[config.mk]
export PLATFORM = ihp-sg13g2
export DESIGN_NAME = clk_div_ctrl
export DESIGN_NICKNAME = d
export VERILOG_FILES = /design/src/rtl/clk_div_pkg.sv /design/src/rtl/clk_div_chan.sv /design/src/rtl/clk_div_ctrl.sv
export SDC_FILE = /design/constraint.sdc
export NUM_CORES = 1
export LEC_CHECK = 0
export ABC_AREA = 0
export BUFFER_PORTS_ARGS = -buffer_cell sg13g2_buf_2
export CORE_MARGIN = 22
export CORE_UTILIZATION = 40
export CTS_BUF_LIST = sg13g2_buf_8
export DETAILED_ROUTE_END_ITERATION = 16
export PLACE_DENSITY_LB_ADDON = 0.08
export SLEW_MARGIN = 20
export SYNTH_ARGS = -nofsm -noshare
export SYNTH_HDL_FRONTEND = slang
export SYNTH_SLANG_ARGS = --single-unit
export TNS_END_PERCENT = 20
[constraint.sdc]
create_clock -name clk_50MHz -period 1.5 [get_ports clk_50MHz]
set_input_delay 0.15 -clock clk_50MHz [delete_from_list [all_inputs] [get_ports clk_50MHz]]
set_output_delay 0.15 -clock clk_50MHz [all_outputs]
set_load 0.02 [all_outputs]
[src/rtl/clk_div_pkg.sv]
// Shared types and helpers for the two-channel runtime-programmable clock divider.
package clk_div_pkg;

    localparam int unsigned DEF_CNT_W = 8;

    typedef enum logic {
        EMPTY   = 1'b0,
        PENDING = 1'b1
    } cfg_state_e;

    typedef struct packed {
        logic                 ch;
        logic [DEF_CNT_W-1:0] div;
        logic                 en;
    } cfg_req_t;

    // A ratio below 2 cannot produce a period with both a high and a low phase.
    function automatic logic div_legal(input logic [31:0] d);
        return d >= 32'd2;
    endfunction

endpackage

[src/rtl/clk_div_chan.sv]
// One divider channel: period counter, ratio/enable registers and registered output decode.
module clk_div_chan
    import clk_div_pkg::*;
#(
    parameter int unsigned      CNT_W   = DEF_CNT_W,
    parameter logic [CNT_W-1:0] RST_DIV = CNT_W'(51),
    parameter logic             RST_EN  = 1'b1
) (
    input  logic             clk_50MHz,
    input  logic             rst_n,
    input  logic             apply,
    input  logic [CNT_W-1:0] new_div,
    input  logic             new_en,
    output logic             en,
    output logic             boundary,
    output logic             div_out,
    output logic             tick
);

    logic [CNT_W-1:0] cnt_q, cnt_d;
    logic [CNT_W-1:0] div_q, div_d;
    logic             en_q, en_d;
    logic             div_out_q, tick_q;
    logic [CNT_W-1:0] last;
    logic [CNT_W-1:0] half;

    assign last     = div_q - 1'b1;
    assign half     = div_q >> 1;
    assign boundary = en_q && (cnt_q == last);
    assign en       = en_q;
    assign div_out  = div_out_q;
    assign tick     = tick_q;

    always_comb begin
        cnt_d = cnt_q;
        div_d = div_q;
        en_d  = en_q;
        if (apply) begin
            cnt_d = '0;
            en_d  = new_en;
            // A disable request may carry a junk ratio; keep the old one then.
            if (div_legal(32'(new_div))) begin
                div_d = new_div;
            end
        end else if (en_q) begin
            cnt_d = boundary ? '0 : cnt_q + 1'b1;
        end else begin
            cnt_d = '0;
        end
    end

    always_ff @(posedge clk_50MHz or negedge rst_n) begin
        if (!rst_n) begin
            cnt_q     <= '0;
            div_q     <= RST_DIV;
            en_q      <= RST_EN;
            div_out_q <= 1'b0;
            tick_q    <= 1'b0;
        end else begin
            cnt_q     <= cnt_d;
            div_q     <= div_d;
            en_q      <= en_d;
            div_out_q <= en_q && (cnt_q < half);
            tick_q    <= boundary;
        end
    end

endmodule

[src/rtl/clk_div_ctrl.sv]
// Two-channel clock divider controller: config handshake, single pending slot, sticky error.
module clk_div_ctrl
    import clk_div_pkg::*;
#(
    parameter int unsigned      CNT_W    = DEF_CNT_W,
    parameter logic [CNT_W-1:0] RST_DIV0 = CNT_W'(51),
    parameter logic [CNT_W-1:0] RST_DIV1 = CNT_W'(13),
    parameter logic [1:0]       RST_EN   = 2'b11
) (
    input  logic             clk_50MHz,
    input  logic             rst_n,
    input  logic             cfg_valid,
    output logic             cfg_ready,
    input  logic             cfg_ch,
    input  logic [CNT_W-1:0] cfg_div,
    input  logic             cfg_en,
    input  logic             err_clr,
    output logic [1:0]       div_out,
    output logic [1:0]       tick,
    output logic             pend,
    output logic             err
);

    typedef struct packed {
        logic             ch;
        logic [CNT_W-1:0] div;
        logic             en;
    } slot_t;

    cfg_state_e state_q, state_d;
    slot_t      slot_q, slot_d;
    logic       err_q, err_d;

    logic [1:0] ch_en;
    logic [1:0] ch_bnd;
    logic [1:0] apply;
    logic       accept;
    logic       illegal;
    logic       tgt_ready;
    logic       do_apply;

    assign cfg_ready = (state_q == EMPTY);
    assign pend      = (state_q == PENDING);
    assign err       = err_q;

    always_comb begin
        accept    = cfg_valid && cfg_ready;
        illegal   = cfg_en && !div_legal(32'(cfg_div));
        // A disabled target has no boundary to wait for, so it applies at once.
        tgt_ready = ch_bnd[slot_q.ch] || !ch_en[slot_q.ch];
        do_apply  = (state_q == PENDING) && tgt_ready;
        apply     = {do_apply && slot_q.ch, do_apply && !slot_q.ch};

        state_d = state_q;
        slot_d  = slot_q;
        case (state_q)
            EMPTY: begin
                if (accept && !illegal) begin
                    slot_d.ch  = cfg_ch;
                    slot_d.div = cfg_div;
                    slot_d.en  = cfg_en;
                    state_d    = PENDING;
                end
            end
            PENDING: begin
                if (tgt_ready) begin
                    state_d = EMPTY;
                end
            end
            default: state_d = EMPTY;
        endcase

        if (accept && illegal) begin
            err_d = 1'b1;
        end else if (err_clr) begin
            err_d = 1'b0;
        end else begin
            err_d = err_q;
        end
    end

    always_ff @(posedge clk_50MHz or negedge rst_n) begin
        if (!rst_n) begin
            state_q <= EMPTY;
            slot_q  <= '0;
            err_q   <= 1'b0;
        end else begin
            state_q <= state_d;
            slot_q  <= slot_d;
            err_q   <= err_d;
        end
    end

    clk_div_chan #(
        .CNT_W   (CNT_W),
        .RST_DIV (RST_DIV0),
        .RST_EN  (RST_EN[0])
    ) u_chan0 (
        .clk_50MHz (clk_50MHz),
        .rst_n     (rst_n),
        .apply     (apply[0]),
        .new_div   (slot_q.div),
        .new_en    (slot_q.en),
        .en        (ch_en[0]),
        .boundary  (ch_bnd[0]),
        .div_out   (div_out[0]),
        .tick      (tick[0])
    );

    clk_div_chan #(
        .CNT_W   (CNT_W),
        .RST_DIV (RST_DIV1),
        .RST_EN  (RST_EN[1])
    ) u_chan1 (
        .clk_50MHz (clk_50MHz),
        .rst_n     (rst_n),
        .apply     (apply[1]),
        .new_div   (slot_q.div),
        .new_en    (slot_q.en),
        .en        (ch_en[1]),
        .boundary  (ch_bnd[1]),
        .div_out   (div_out[1]),
        .tick      (tick[1])
    );

endmodule

Yosys cells after proc, flatten, opt, wreduce, memory -nomap -nowiden
Cells that the tools add are included.

cells by class
  add/sub/neg operators = 4
  order comparisons = 5
  equality and inequality tests = 2
  multiplexer cells = 15
  bitwise operators = 1
  reduce and logical (&&, ||, !) cells = 20

operator list
  operator                                                           number
  two-way mux 8 bit                                                  6
  adder 8 x 1 -> 8 bit, second input constant                        2
  equality test 8 bit                                                2
  greater-or-equal comparator 8 x 2 -> 1 bit, second input constant  2
  < comparator 8 x 7 -> 1 bit                                        2
  subtractor 8 x 1 -> 8 bit, second input constant                   2
  logical AND 1 bit                                                  11
  two-way mux 1 bit                                                  8
  AND reduction 2 bit                                                3
  zero test 1 bit                                                    4
  < comparator 1 x 2 -> 1 bit, second input constant                 1
  one-hot mux 1 bit (2 select lines)                                 1
  nonzero test 2 bit                                                 1
  logical OR 1 bit                                                   1
  inverter 1 bit                                                     1

storage, ports and cells
  register bits after elaboration = 50
  input bits = 14
  output and inout port bits = 7
  logic and storage cells = 62

Longest topological paths before layout
Gate-level depths: netlist of the first run.

  word-level depth = 9
  mapped depth = 9

Cells and area by module
Synthesis of the first run repeated with hierarchy kept, for this count alone.

unflattened totals
  cell total of the unflattened synthesis = 303
  area total of the unflattened synthesis = 5081.8 µm²

modules (own cells, without submodules)
  module                  times used  cells an instance  area each (µm²)  sequential area each (µm²)
  clk_div_chan (u_chan0)  1           133                2061.0           930.8
  clk_div_chan (u_chan1)  1           131                2059.2           930.8
  clk_div_ctrl            1           39                 961.6            587.9

Least setup slack after synthesis of the first run
Ideal clock, no wire load.

  path kind = register to register
  from = reg u_chan1.div_q[0]
  to = reg u_chan1.div_q[0]
  library setup time = 0.118 ns
  data arrival time = 1.215 ns
  data required time = 1.382 ns
  setup slack = 0.166 ns
  stages on the path, launching flop included = 10
  buffers on the path = 2
  period minus slack after synthesis = 1.334 ns
  cells stage by stage = dfrbpq_1 -> nor2b_2 -> a21oi_1 -> or4_1 -> a22oi_1 -> a21o_1 -> buf_8 -> nand3_1 -> buf_4 -> mux2_1

on the way
  cells in the longest elaborated chain, start to end = 9

RTL lines
  what                                                   RTL line            RTL
  from (decl)                                            clk_div_chan.sv:21  logic [CNT_W-1:0] div_q, div_d;
  from (signal assigned)                                 clk_div_chan.sv:61  div_q <= div_d;
  subtractor 8 x 1 -> 8 bit                              clk_div_chan.sv:27  assign last = div_q - 1'b1;
  equality test 8 bit                                    clk_div_chan.sv:29  assign boundary = en_q && (cnt_q == last);
  logical AND 1 bit                                      clk_div_chan.sv:29
  two-way mux 1 bit (not written as such) (2 in series)  clk_div_ctrl.sv:50  tgt_ready = ch_bnd[slot_q.ch] || !ch_en[slot_q.ch];
  logical OR 1 bit                                       clk_div_ctrl.sv:50
  logical AND 1 bit                                      clk_div_ctrl.sv:51  do_apply = (state_q == PENDING) && tgt_ready;
  logical AND 1 bit                                      clk_div_ctrl.sv:52  apply = {do_apply && slot_q.ch, do_apply && !slot_q.ch};
  AND reduction 2 bit (no source line)                   --

No other way between the ends. The select of a mux whose other input is x is not followed.
A chain may end at the register's enable or synchronous reset.

Final worst setup path of the first run
  from = reg u_chan1.div_q[1]
  to = reg u_chan1.div_q[0]

Same word-level chain as after synthesis.

==> results of run 1 <==
==> registers in the layout (all words and copies together), names as in the netlist <==
name / cells
err: 1
u_chan1.div_q: 8
u_chan1.tick: 1
u_chan1.cnt_q: 8
u_chan1.en: 1
u_chan0.en: 1
u_chan1.div_out: 1
slot_q: 10
u_chan0.div_out: 1
u_chan0.div_q: 8
u_chan0.cnt_q: 8
u_chan0.tick: 1
pend: 1
==> power by group through the flow <==
stage | clock network (mW) | logic (mW) | registers (mW)
3_3_place_gp | 0 | 0.987 | 2.55
5_1_grt | 0.862 | 1.16 | 2.58
4_1_cts | 0.809 | 1.00 | 2.53
6_report | 0.788 | 1.03 | 2.53
2_1_floorplan | 0 | 0.771 | 2.48
3_5_place_dp | 0 | 0.995 | 2.55
==> area by class of cell <==
| cell class | instances | area (um2) | share of cell area |
|---|---|---|---|
| flip-flops and latches | 50 | 2460 | 0.442 |
| multi-input cells | 211 | 2270 | 0.407 |
| repair buffers | 59 | 494 | 0.0887 |
| clock buffers | 9 | 212 | 0.0381 |
| inverters | 18 | 98.0 | 0.0176 |
| clock inverters | 6 | 32.7 | 0.00587 |
==> metal layers <==
| layer | global-route usage | wire [um] | vias up |
|---|---|---|---|
| Metal5 | 0 | 0 | - |
| Metal4 | 0 | 101 | 0 |
| Metal3 | 0.0898 | 4220 | 21 |
| Metal2 | 0.108 | 3910 | 966 |
| Metal1 | - | - | 1157 |
==> what timing repair did <==
item                       4_1_cts  5_1_grt
gates resized for setup          0       12
setup buffers                    0        5
setup endpoints to repair        0       22
==> through the flow <==
step / util / setup WS, ps
floorplan: - / 166
global placement: 0.433 / 87.1
detailed placement: 0.433 / 38.7
CTS: 0.453 / 15.4
global route: 0.458 / -19.0
finish: 0.458 / 70.6
==> cell usage after synthesis (all sizes together) <==
cell	instances
a21o	12
nor3	7
xor2	8
nand2b	16
xnor2	14
and3	12
nand3	8
mux2	16
or4	2
a22oi	10
nand2	17
or3	2
a221oi	2
a21oi	8
and2	6
nor4	6
buf	12
nand3b	1
dfrbpq	50
nand4	3
nor2	30
or2	3
nor2b	11
o21ai	17
inv	18
==> kinds of logic (layout without fill, tap and decap cells) <==
| kind of cell | count (synthesis) | in the layout | share of synthesized area |
|---|---|---|---|
| buf+inv | 30 | 92 | 0.0459 |
| xor+xnor | 22 | 22 | 0.0646 |
| mux | 16 | 16 | 0.0591 |
| flops | 50 | 50 | 0.496 |
| compound gates | 49 | 49 | 0.105 |
| simple gates | 124 | 124 | 0.230 |
==> critical path, cell delays in order, from the launching register on <==
cell      delay, ps
dfrbpq_2        190
buf_1            80
nor2b_2         110
buf_1           110
xnor2_1          60
or3_1           140
a22oi_1         120
a21o_1          170
nand3_1          80
buf_4           110
mux2_1          130
==> final timing paths <==
path                                         end             start
worst max-delay path            u_chan1.div_q[0]  u_chan1.div_q[1]
worst min-delay path                         err           err_clr
worst max register to register  u_chan1.div_q[0]  u_chan1.div_q[1]
worst min register to register   u_chan0.div_out        u_chan0.en
max in group asynchronous       u_chan0.div_q[5]             rst_n
min in group asynchronous       u_chan1.div_q[0]             rst_n
==> flow_summary.ini, run 1 <==
[status]
status = finished clean

[run]
drv_cap = 0

[global_routing]
antenna_found_initial = 0
grt_max_degree = 9
grt_pass1_wl_um = 13300
grt_pass1_vias = 2311
gr-total-overflow = 0
track_usage = 0.0489

[place]
dp.cells = 333
gp_congestion = 0.504
hpwl_um = 6340
placed_area_um2 = 5260
port_buffers = 20

[sta]
fin_setup_tns_ps = 0
hold_viol = 0
slew_headroom = 0.901
drv_fanout = 0
slew_violations = 0
setup_violations = 0
max_freq_ghz = 0.700
hold-worst-slack_ps = 114
worstMarginPinSlew_ps = 247
fin_crit_ps = 1430
fin_worst_skew_ps = 2.57
fin_crit_sh = 0.953

[synth]
syn_inst = 291
yosys.area.top_type = dfrbpq_1
synth.avg_cell_area_um2 = 17.0
synth_warnings = 1
synth_area_leaders = dfrbpq_1 (50%), mux2_1 (5.5%), nor2_1 (4.4%)
syn_nets = 305
netlist_area_um2 = 4940
ys_types = 31
synth-seq-cells = 50
synth_seq_area_share = 0.496
synth_top_area_frac = 0.496

[floorplan]
die_w_um = 155
start_util = 0.406
dieArea_um2 = 24100
die_y_um = 155
num_tap_cells = 0
io_pins = 21
row_count = 29
core_area_um2 = 12200

[route]
wl_per_cell_um = 23.3
first_iter_violations = 101
viasPerCell = 6.07
ant_nets = 0
via_count = 2144
drt-total-wl_um = 8240
drc_errors = 0
dr.pass1.iters = 4

[worst_setup_path]
path_class = reg -> reg
crit_path_start_kind = register
critPathCaptureType = register
crit_fanout = 8
r2r_setup_slack_ps = 70
crit_required_ps = 1560
arrival_ps = 1490
r2r_cells = 10

[hold_path]
holdCritPathClass = in -> reg
hold_depth = 2

[cts]
cts_inserted_buffers = 9
ctsHoldBuffers = 0
ctsLongestPathBuffers = 2
cts_tree = built
clk_pin_slew_worst_paths_ps = 30
htreeDepth = 3
clk_latency_ps = 170
root_buffer = buf_8
cts_sinks = 50

[power]
comb_power_share = 0.237
p_per_area_nw_per_um2 = 783
p_int_mw = 3.26
pwr-share-seq = 0.582
p_leak_nw = 435
total_power_mw = 4.36
clock_power_share = 0.181
irDropWorstVdd_v = 0.00640
p_switching_mw = 1.10
swShare = 0.252

[layout]
syn_to_final_growth_pct = 12.6
final_cell_mix = dfrbpq_1 (43), buf_1 (34), nor2_1 (30), inv_1 (24), buf_2 (23)
final_cell_count_no_fill = 353
final_area_um2 = 5560
drive_gt1_frac = 0.127
final_common_cell = dfrbpq_1
num-fill-cells = 750
antennaDiodeCount = 0
fin_nets = 363
Note: power is estimated with default switching activity, not from simulation.
==> run 2, diff against run 1 <==
ABC_AREA = 1   (was 0)
CTS_CLUSTER_SIZE = 4   (was default)
SYNTH_HIERARCHICAL = 1   (was default)
==> run 2 against run 1 <==
Effect of this change: the run now ends with setup timing unresolved; combinational power rose by 100%; maximum frequency fell by 18%; critical path depth rose by 8; critical path type unchanged.
==> flow_summary.ini, run 2 <==
[route]
wl_metal3_um = 4620
ant_nets = 0
drc_errors = 0
viasPerCell = 5.51
wl_metal2_um = 4960
wl_metal4_um = 197
dr.pass1.iters = 4
drt-total-wl_um = 9780
wl_per_cell_um = 20.1
via_count = 2676
first_iter_violations = 109

[layout]
final_common_cell = buf_1
final_cell_mix = buf_1 (93), nand2_1 (60), dfrbpq_1 (44), nand2_2 (38), inv_1 (35)
fin_nets = 495
largest_reg_flops = 10
top_register = slot_q
fin_util = 0.530
drive_gt1_frac = 0.282
antennaDiodeCount = 0
syn_to_final_growth_pct = 28.1
final_area_um2 = 6530

[synth]
synth_warnings = 5
synth_seq_area_share = 0.481
synth-seq-cells = 50
syn_nets = 363
synth.avg_cell_area_um2 = 14.6
synthTopCellsByCount = nand2_1 (72), dfrbpq_1 (50), inv_1 (32)
yosysMostFrequentCell = nand2_1
synth_flop_cell = dfrbpq_1
ys_types = 24
synth_top_area_frac = 0.481
synth_area_leaders = dfrbpq_1 (48%), nand2_1 (10%), nand2_2 (5.6%)
yosys.area.top_type = dfrbpq_1
netlist_area_um2 = 5090
syn_inst = 349

[cts]
ctsHoldBuffers = 0
root_buffer = buf_8
cts_sinks = 50
cts_tree = built
clk_pin_slew_worst_paths_ps = 30
htreeDepth = 3
clk_latency_ps = 180
ctsLongestPathBuffers = 2
cts_inserted_buffers = 9

[worst_setup_path]
crit_path_frequent_cell = nor2_2
worstPathCellList = buf_1, xnor2_1, nand2_1, nand3_1, nor2_2, nand2_2, nor2_2, nand2_1, nor2_2, nor2_2, a21oi_2, nand2_2, nor2_2, inv_2, a21oi_2, buf_8, nand2_1, o21ai_1
critPathLaunch = u_chan0/div_q[1]
crit_path_start_kind = register
r2r_start = u_chan0/div_q[1]
crit_slowest_cell = dfrbpq_2
arrival_ps = 1800
critPathCaptureType = register
path_class = reg -> reg
max_stage_delay_ps = 200
crit_required_ps = 1550
crit_fanout = 8

[sta]
fin_ws_ps = -253
fin_crit_sh = 1.17
slew_violations = 0
setup_violations = 36
hold_viol = 0
drv_fanout = 0
slew_headroom = 0.892
rsz0062_at_grt = yes
fin_crit_ps = 1750
worstMarginPinSlew_ps = 270
max_freq_ghz = 0.570
fin_worst_skew_ps = 5.54

[place]
placed_area_um2 = 5900
gp_congestion = 0.508
port_buffers = 20
hpwl_um = 7200

[floorplan]
die_y_um = 157
io_pins = 21
row_count = 29
start_util = 0.414
num_tap_cells = 0
die_w_um = 157
dieArea_um2 = 24600
core_area_um2 = 12300

[power]
p_per_area_nw_per_um2 = 852
irDropWorstVdd_v = 0.00997
p_leak_nw = 397

[global_routing]
track_usage = 0.0573
grt_max_degree = 9
grt_pass1_vias = 2818
gr-total-overflow = 0
grt_pass1_wl_um = 16200
antenna_found_initial = 0

[hold_path]
holdCritPathClass = in -> reg
min_from = err_clr

[run]
drv_cap = 0

[status]
violations = setup timing
status = finished, violations left
[run 2: changes by cell type after synthesis, sizes merged, moves of 8 or more]
cell | previous run | this run
nand2 | 17 | 98
inv | 18 | 39
nand3 | 8 | 29
mux2 | 16 | 2
nor3 | 7 | 21
a21o | 12 | 0
and3 | 12 | 0
nand2b | 16 | 5
nor2b | 11 | 1
a21oi | 8 | 16
[run 2: worst max-delay path, delay by kind of cell, from the launching register on]
family	cells	cell delay (ps)
compound gates	3	250
xor+xnor	1	110
buf+inv	3	240
flops	1	200
simple gates	11	810
[run 2: stage by stage]
step | setup TNS, ps | hold slack [ps] | cells | setup slack, ps | power [mW]
final | -6600 | 114 | 486 | -253 | 5.56
after global routing | -11190 | 116 | 486 | -380 | 5.92
after floorplan | -2370 | 231 | 349 | -156 | 3.79
after CTS | -4090 | 104 | 483 | -190 | 5.46
after detailed placement | -8990 | 291 | 448 | -317 | 4.45
after global placement | -7600 | 278 | 448 | -276 | 4.42
[run 2: kinds of logic (layout without fill, tap and decap cells)]
kind of cell | Yosys count | in the layout | share of synthesized area
simple gates | 192 | 192 | 0.322
flops | 50 | 50 | 0.481
buf+inv | 44 | 181 | 0.0595
compound gates | 43 | 43 | 0.0790
xor+xnor | 18 | 18 | 0.0513
mux | 2 | 2 | 0.00713
[run 2: path summary, 6_finish.rpt]
check / slack [ps] / endpoint / depth (start not counted)
max in group asynchronous: 800 / u_chan0/cnt_q[6] / 3
worst min register to register: 290 / err / 2
min in group asynchronous: 210 / u_chan1/div_q[5] / 1
worst max-delay path: -250 / u_chan0/div_q[2] / 18
worst max register to register: -250 / u_chan0/div_q[2] / 18
worst min-delay path: 110 / err / 2
[run 2: final cells by class]
cell class,count,area [um2]
Clock buffer,9,212
Clock inverter,7,38.1
Fill cell,713,5790
Inverter,39,250
Multi-Input combinational cell,255,2550
Sequential cell,50,2460
Timing Repair Buffer,126,1020
[run 2: routing by layer]
layer   up-vias  global-route usage  part of all wire
Metal1     1452                   -                 -
Metal2     1186               0.137              0.51
Metal3       38              0.0965              0.47
Metal4        0                   0             0.020
Metal5        -                   0                 0
[run 2: timing repair]
action / 4_1_cts / 5_1_grt
gates resized for setup: 29 / 23
setup buffers: 22 / 4
pin swaps: 19 / 18
endpoints found under the setup margin: 34 / 37
[run 2: power by group]
group | internal [mW] | switching (mW) | total [mW]
combinational | 0.918 | 1.14 | 2.06
clock | 0.456 | 0.349 | 0.805
sequential | 2.40 | 0.291 | 2.69
==> run 3, diff against run 2 <==
MAX_ROUTING_LAYER = Metal4   (was default)
==> run 3 against run 2 <==
Effect of this change: the flow still finishes with violations (setup timing); clock skew fell by 0.87 ps; hold slack got worse by 1.2 ps; clock-buffer cell count stayed put; first-iteration DRC count down 4.6%; die area did not move; critical path depth unchanged; cell count unchanged; largest cell class unchanged; highest routed layer unchanged.
==> flow_summary.ini, run 3 (synthesized netlist as in run 2, its figures left out) <==
[status]
status = finished, violations left
violations = setup timing

[cts]
ctsLongestPathBuffers = 2
htreeDepth = 3
ctsHoldBuffers = 0
cts_sinks = 50
clk_latency_ps = 180
cts_tree = built
cts_inserted_buffers = 9
root_buffer = buf_8
clk_pin_slew_worst_paths_ps = 30

[hold_path]
holdCritPathClass = in -> reg

[power]
irDropWorstVdd_v = 0.0101
p_per_area_nw_per_um2 = 851
p_leak_nw = 397

[worst_setup_path]
path_class = reg -> reg
r2r_start = u_chan0/div_q[1]
r2r_setup_slack_ps = -230
crit_end = u_chan0/div_q[2]
crit_path_start_kind = register
arrival_ps = 1780
crit_slowest_cell = dfrbpq_2
r2r_cells = 18
crit_required_ps = 1550
critPathLaunch = u_chan0/div_q[1]
rr_endpoint = u_chan0/div_q[2]
crit_fanout = 8
worstPathCellList = buf_1, xnor2_1, nand2_1, nand3_1, nor2_2, nand2_2, nor2_2, nand2_1, nor2_2, nor2_2, a21oi_2, nand2_2, nor2_2, inv_2, a21oi_2, buf_8, nand2_1, o21ai_1
max_stage_delay_ps = 200
crit_path_frequent_cell = nor2_2
critPathCaptureType = register

[floorplan]
die_y_um = 157
start_util = 0.414
dieArea_um2 = 24600
core_area_um2 = 12300
num_tap_cells = 0
io_pins = 21
row_count = 29
die_w_um = 157

[run]
drv_cap = 0

[sta]
fin_crit_ps = 1730
fin_setup_tns_ps = -6120
max_freq_ghz = 0.577
fin_crit_sh = 1.16
setup_violations = 36
worstMarginPinSlew_ps = 273
hold-worst-slack_ps = 113
fin_worst_skew_ps = 4.67
slew_violations = 0
drv_fanout = 0
rsz0062_at_grt = yes
hold_viol = 0
slew_headroom = 0.891
fin_ws_ps = -234

[global_routing]
gr-total-overflow = 0
antenna_found_initial = 0
grt_max_degree = 9
track_usage = 0.0796
grt_pass1_wl_um = 16200
grt_pass1_vias = 2839

[route]
wl_metal3_um = 4660
ant_nets = 0
wl_per_cell_um = 20.2
dr.pass1.iters = 4
wl_metal4_um = 233
first_iter_violations = 104
viasPerCell = 5.49
wl_metal2_um = 4910
drt-total-wl_um = 9810
drc_errors = 0
via_count = 2666

[place]
port_buffers = 20
place_ws_ps = -317
gp_congestion = 0.627
dp.cells = 448
hpwl_um = 7200

[layout]
final_cell_count_no_fill = 486
multi_input_area_um2 = 2550
num-fill-cells = 713
drive_gt1_frac = 0.282
largest_reg_flops = 10
top_register = slot_q
antennaDiodeCount = 0
final_common_cell = buf_1
final_cell_mix = buf_1 (93), nand2_1 (60), dfrbpq_1 (44), nand2_2 (38), inv_1 (35)
regArea_um2 = 2460
syn_to_final_growth_pct = 28.1
fin_nets = 495
run 3: cell counts in the layout (fill, tap and decap cells not counted):
No cell type changed its count.
run 3: repair_timing:
item / 4_1_cts / 5_1_grt
setup buffers: 22 / 4
pin swaps: 19 / 18
resized for setup: 29 / 23
setup endpoints to repair: 34 / 37
run 3: worst min path at each step:
stage               depth (start not counted)     from  endpoint  slack (ps)
finish                                      2  err_clr       err         110
global route                                2  err_clr       err         120
CTS                                         2  err_clr       err         100
detailed placement                          2      err       err         290
global placement                            2      err       err         280
floorplan                                   1  err_clr       err         230
run 3: cell type report:
cell class	instances	share of cell area
clock buffers	9	0.0325
clock inverters	7	0.00584
inverters	39	0.0384
multi-input cells	255	0.390
flip-flops and latches	50	0.377
repair buffers	126	0.156
run 3: stage by stage:
| stage | cell area [um2] | util | power, mW |
|---|---|---|---|
| detailed placement | 5900 | 0.480 | 4.45 |
| finish | 6530 | 0.530 | 5.56 |
| global route | 6530 | 0.530 | 5.92 |
| CTS | 6420 | 0.522 | 5.46 |
| global placement | 5900 | 0.480 | 4.42 |
| floorplan | 5170 | - | 3.79 |
run 3: power breakdown:
group / internal, mW / switching, mW / total (mW)
sequential: 2.40 / 0.290 / 2.69
combinational: 0.918 / 1.14 / 2.06
clock: 0.456 / 0.353 / 0.810
total: 3.78 / 1.78 / 5.56
run 3: layer usage:
metal | share of wire | GRT usage | vias to the layer above
Metal1 | - | - | 1447
Metal2 | 0.50 | 0.137 | 1182
Metal3 | 0.48 | 0.0965 | 37
Metal4 | 0.024 | 0 | 0
Metal5 | 0 | - | -
run 3: worst max-delay path, delay by kind of cell (launching register included):
family / cells / cell delay [ps]
flops: 1 / 200
compound gates: 3 / 250
buf+inv: 3 / 240
xor+xnor: 1 / 100
simple gates: 11 / 810
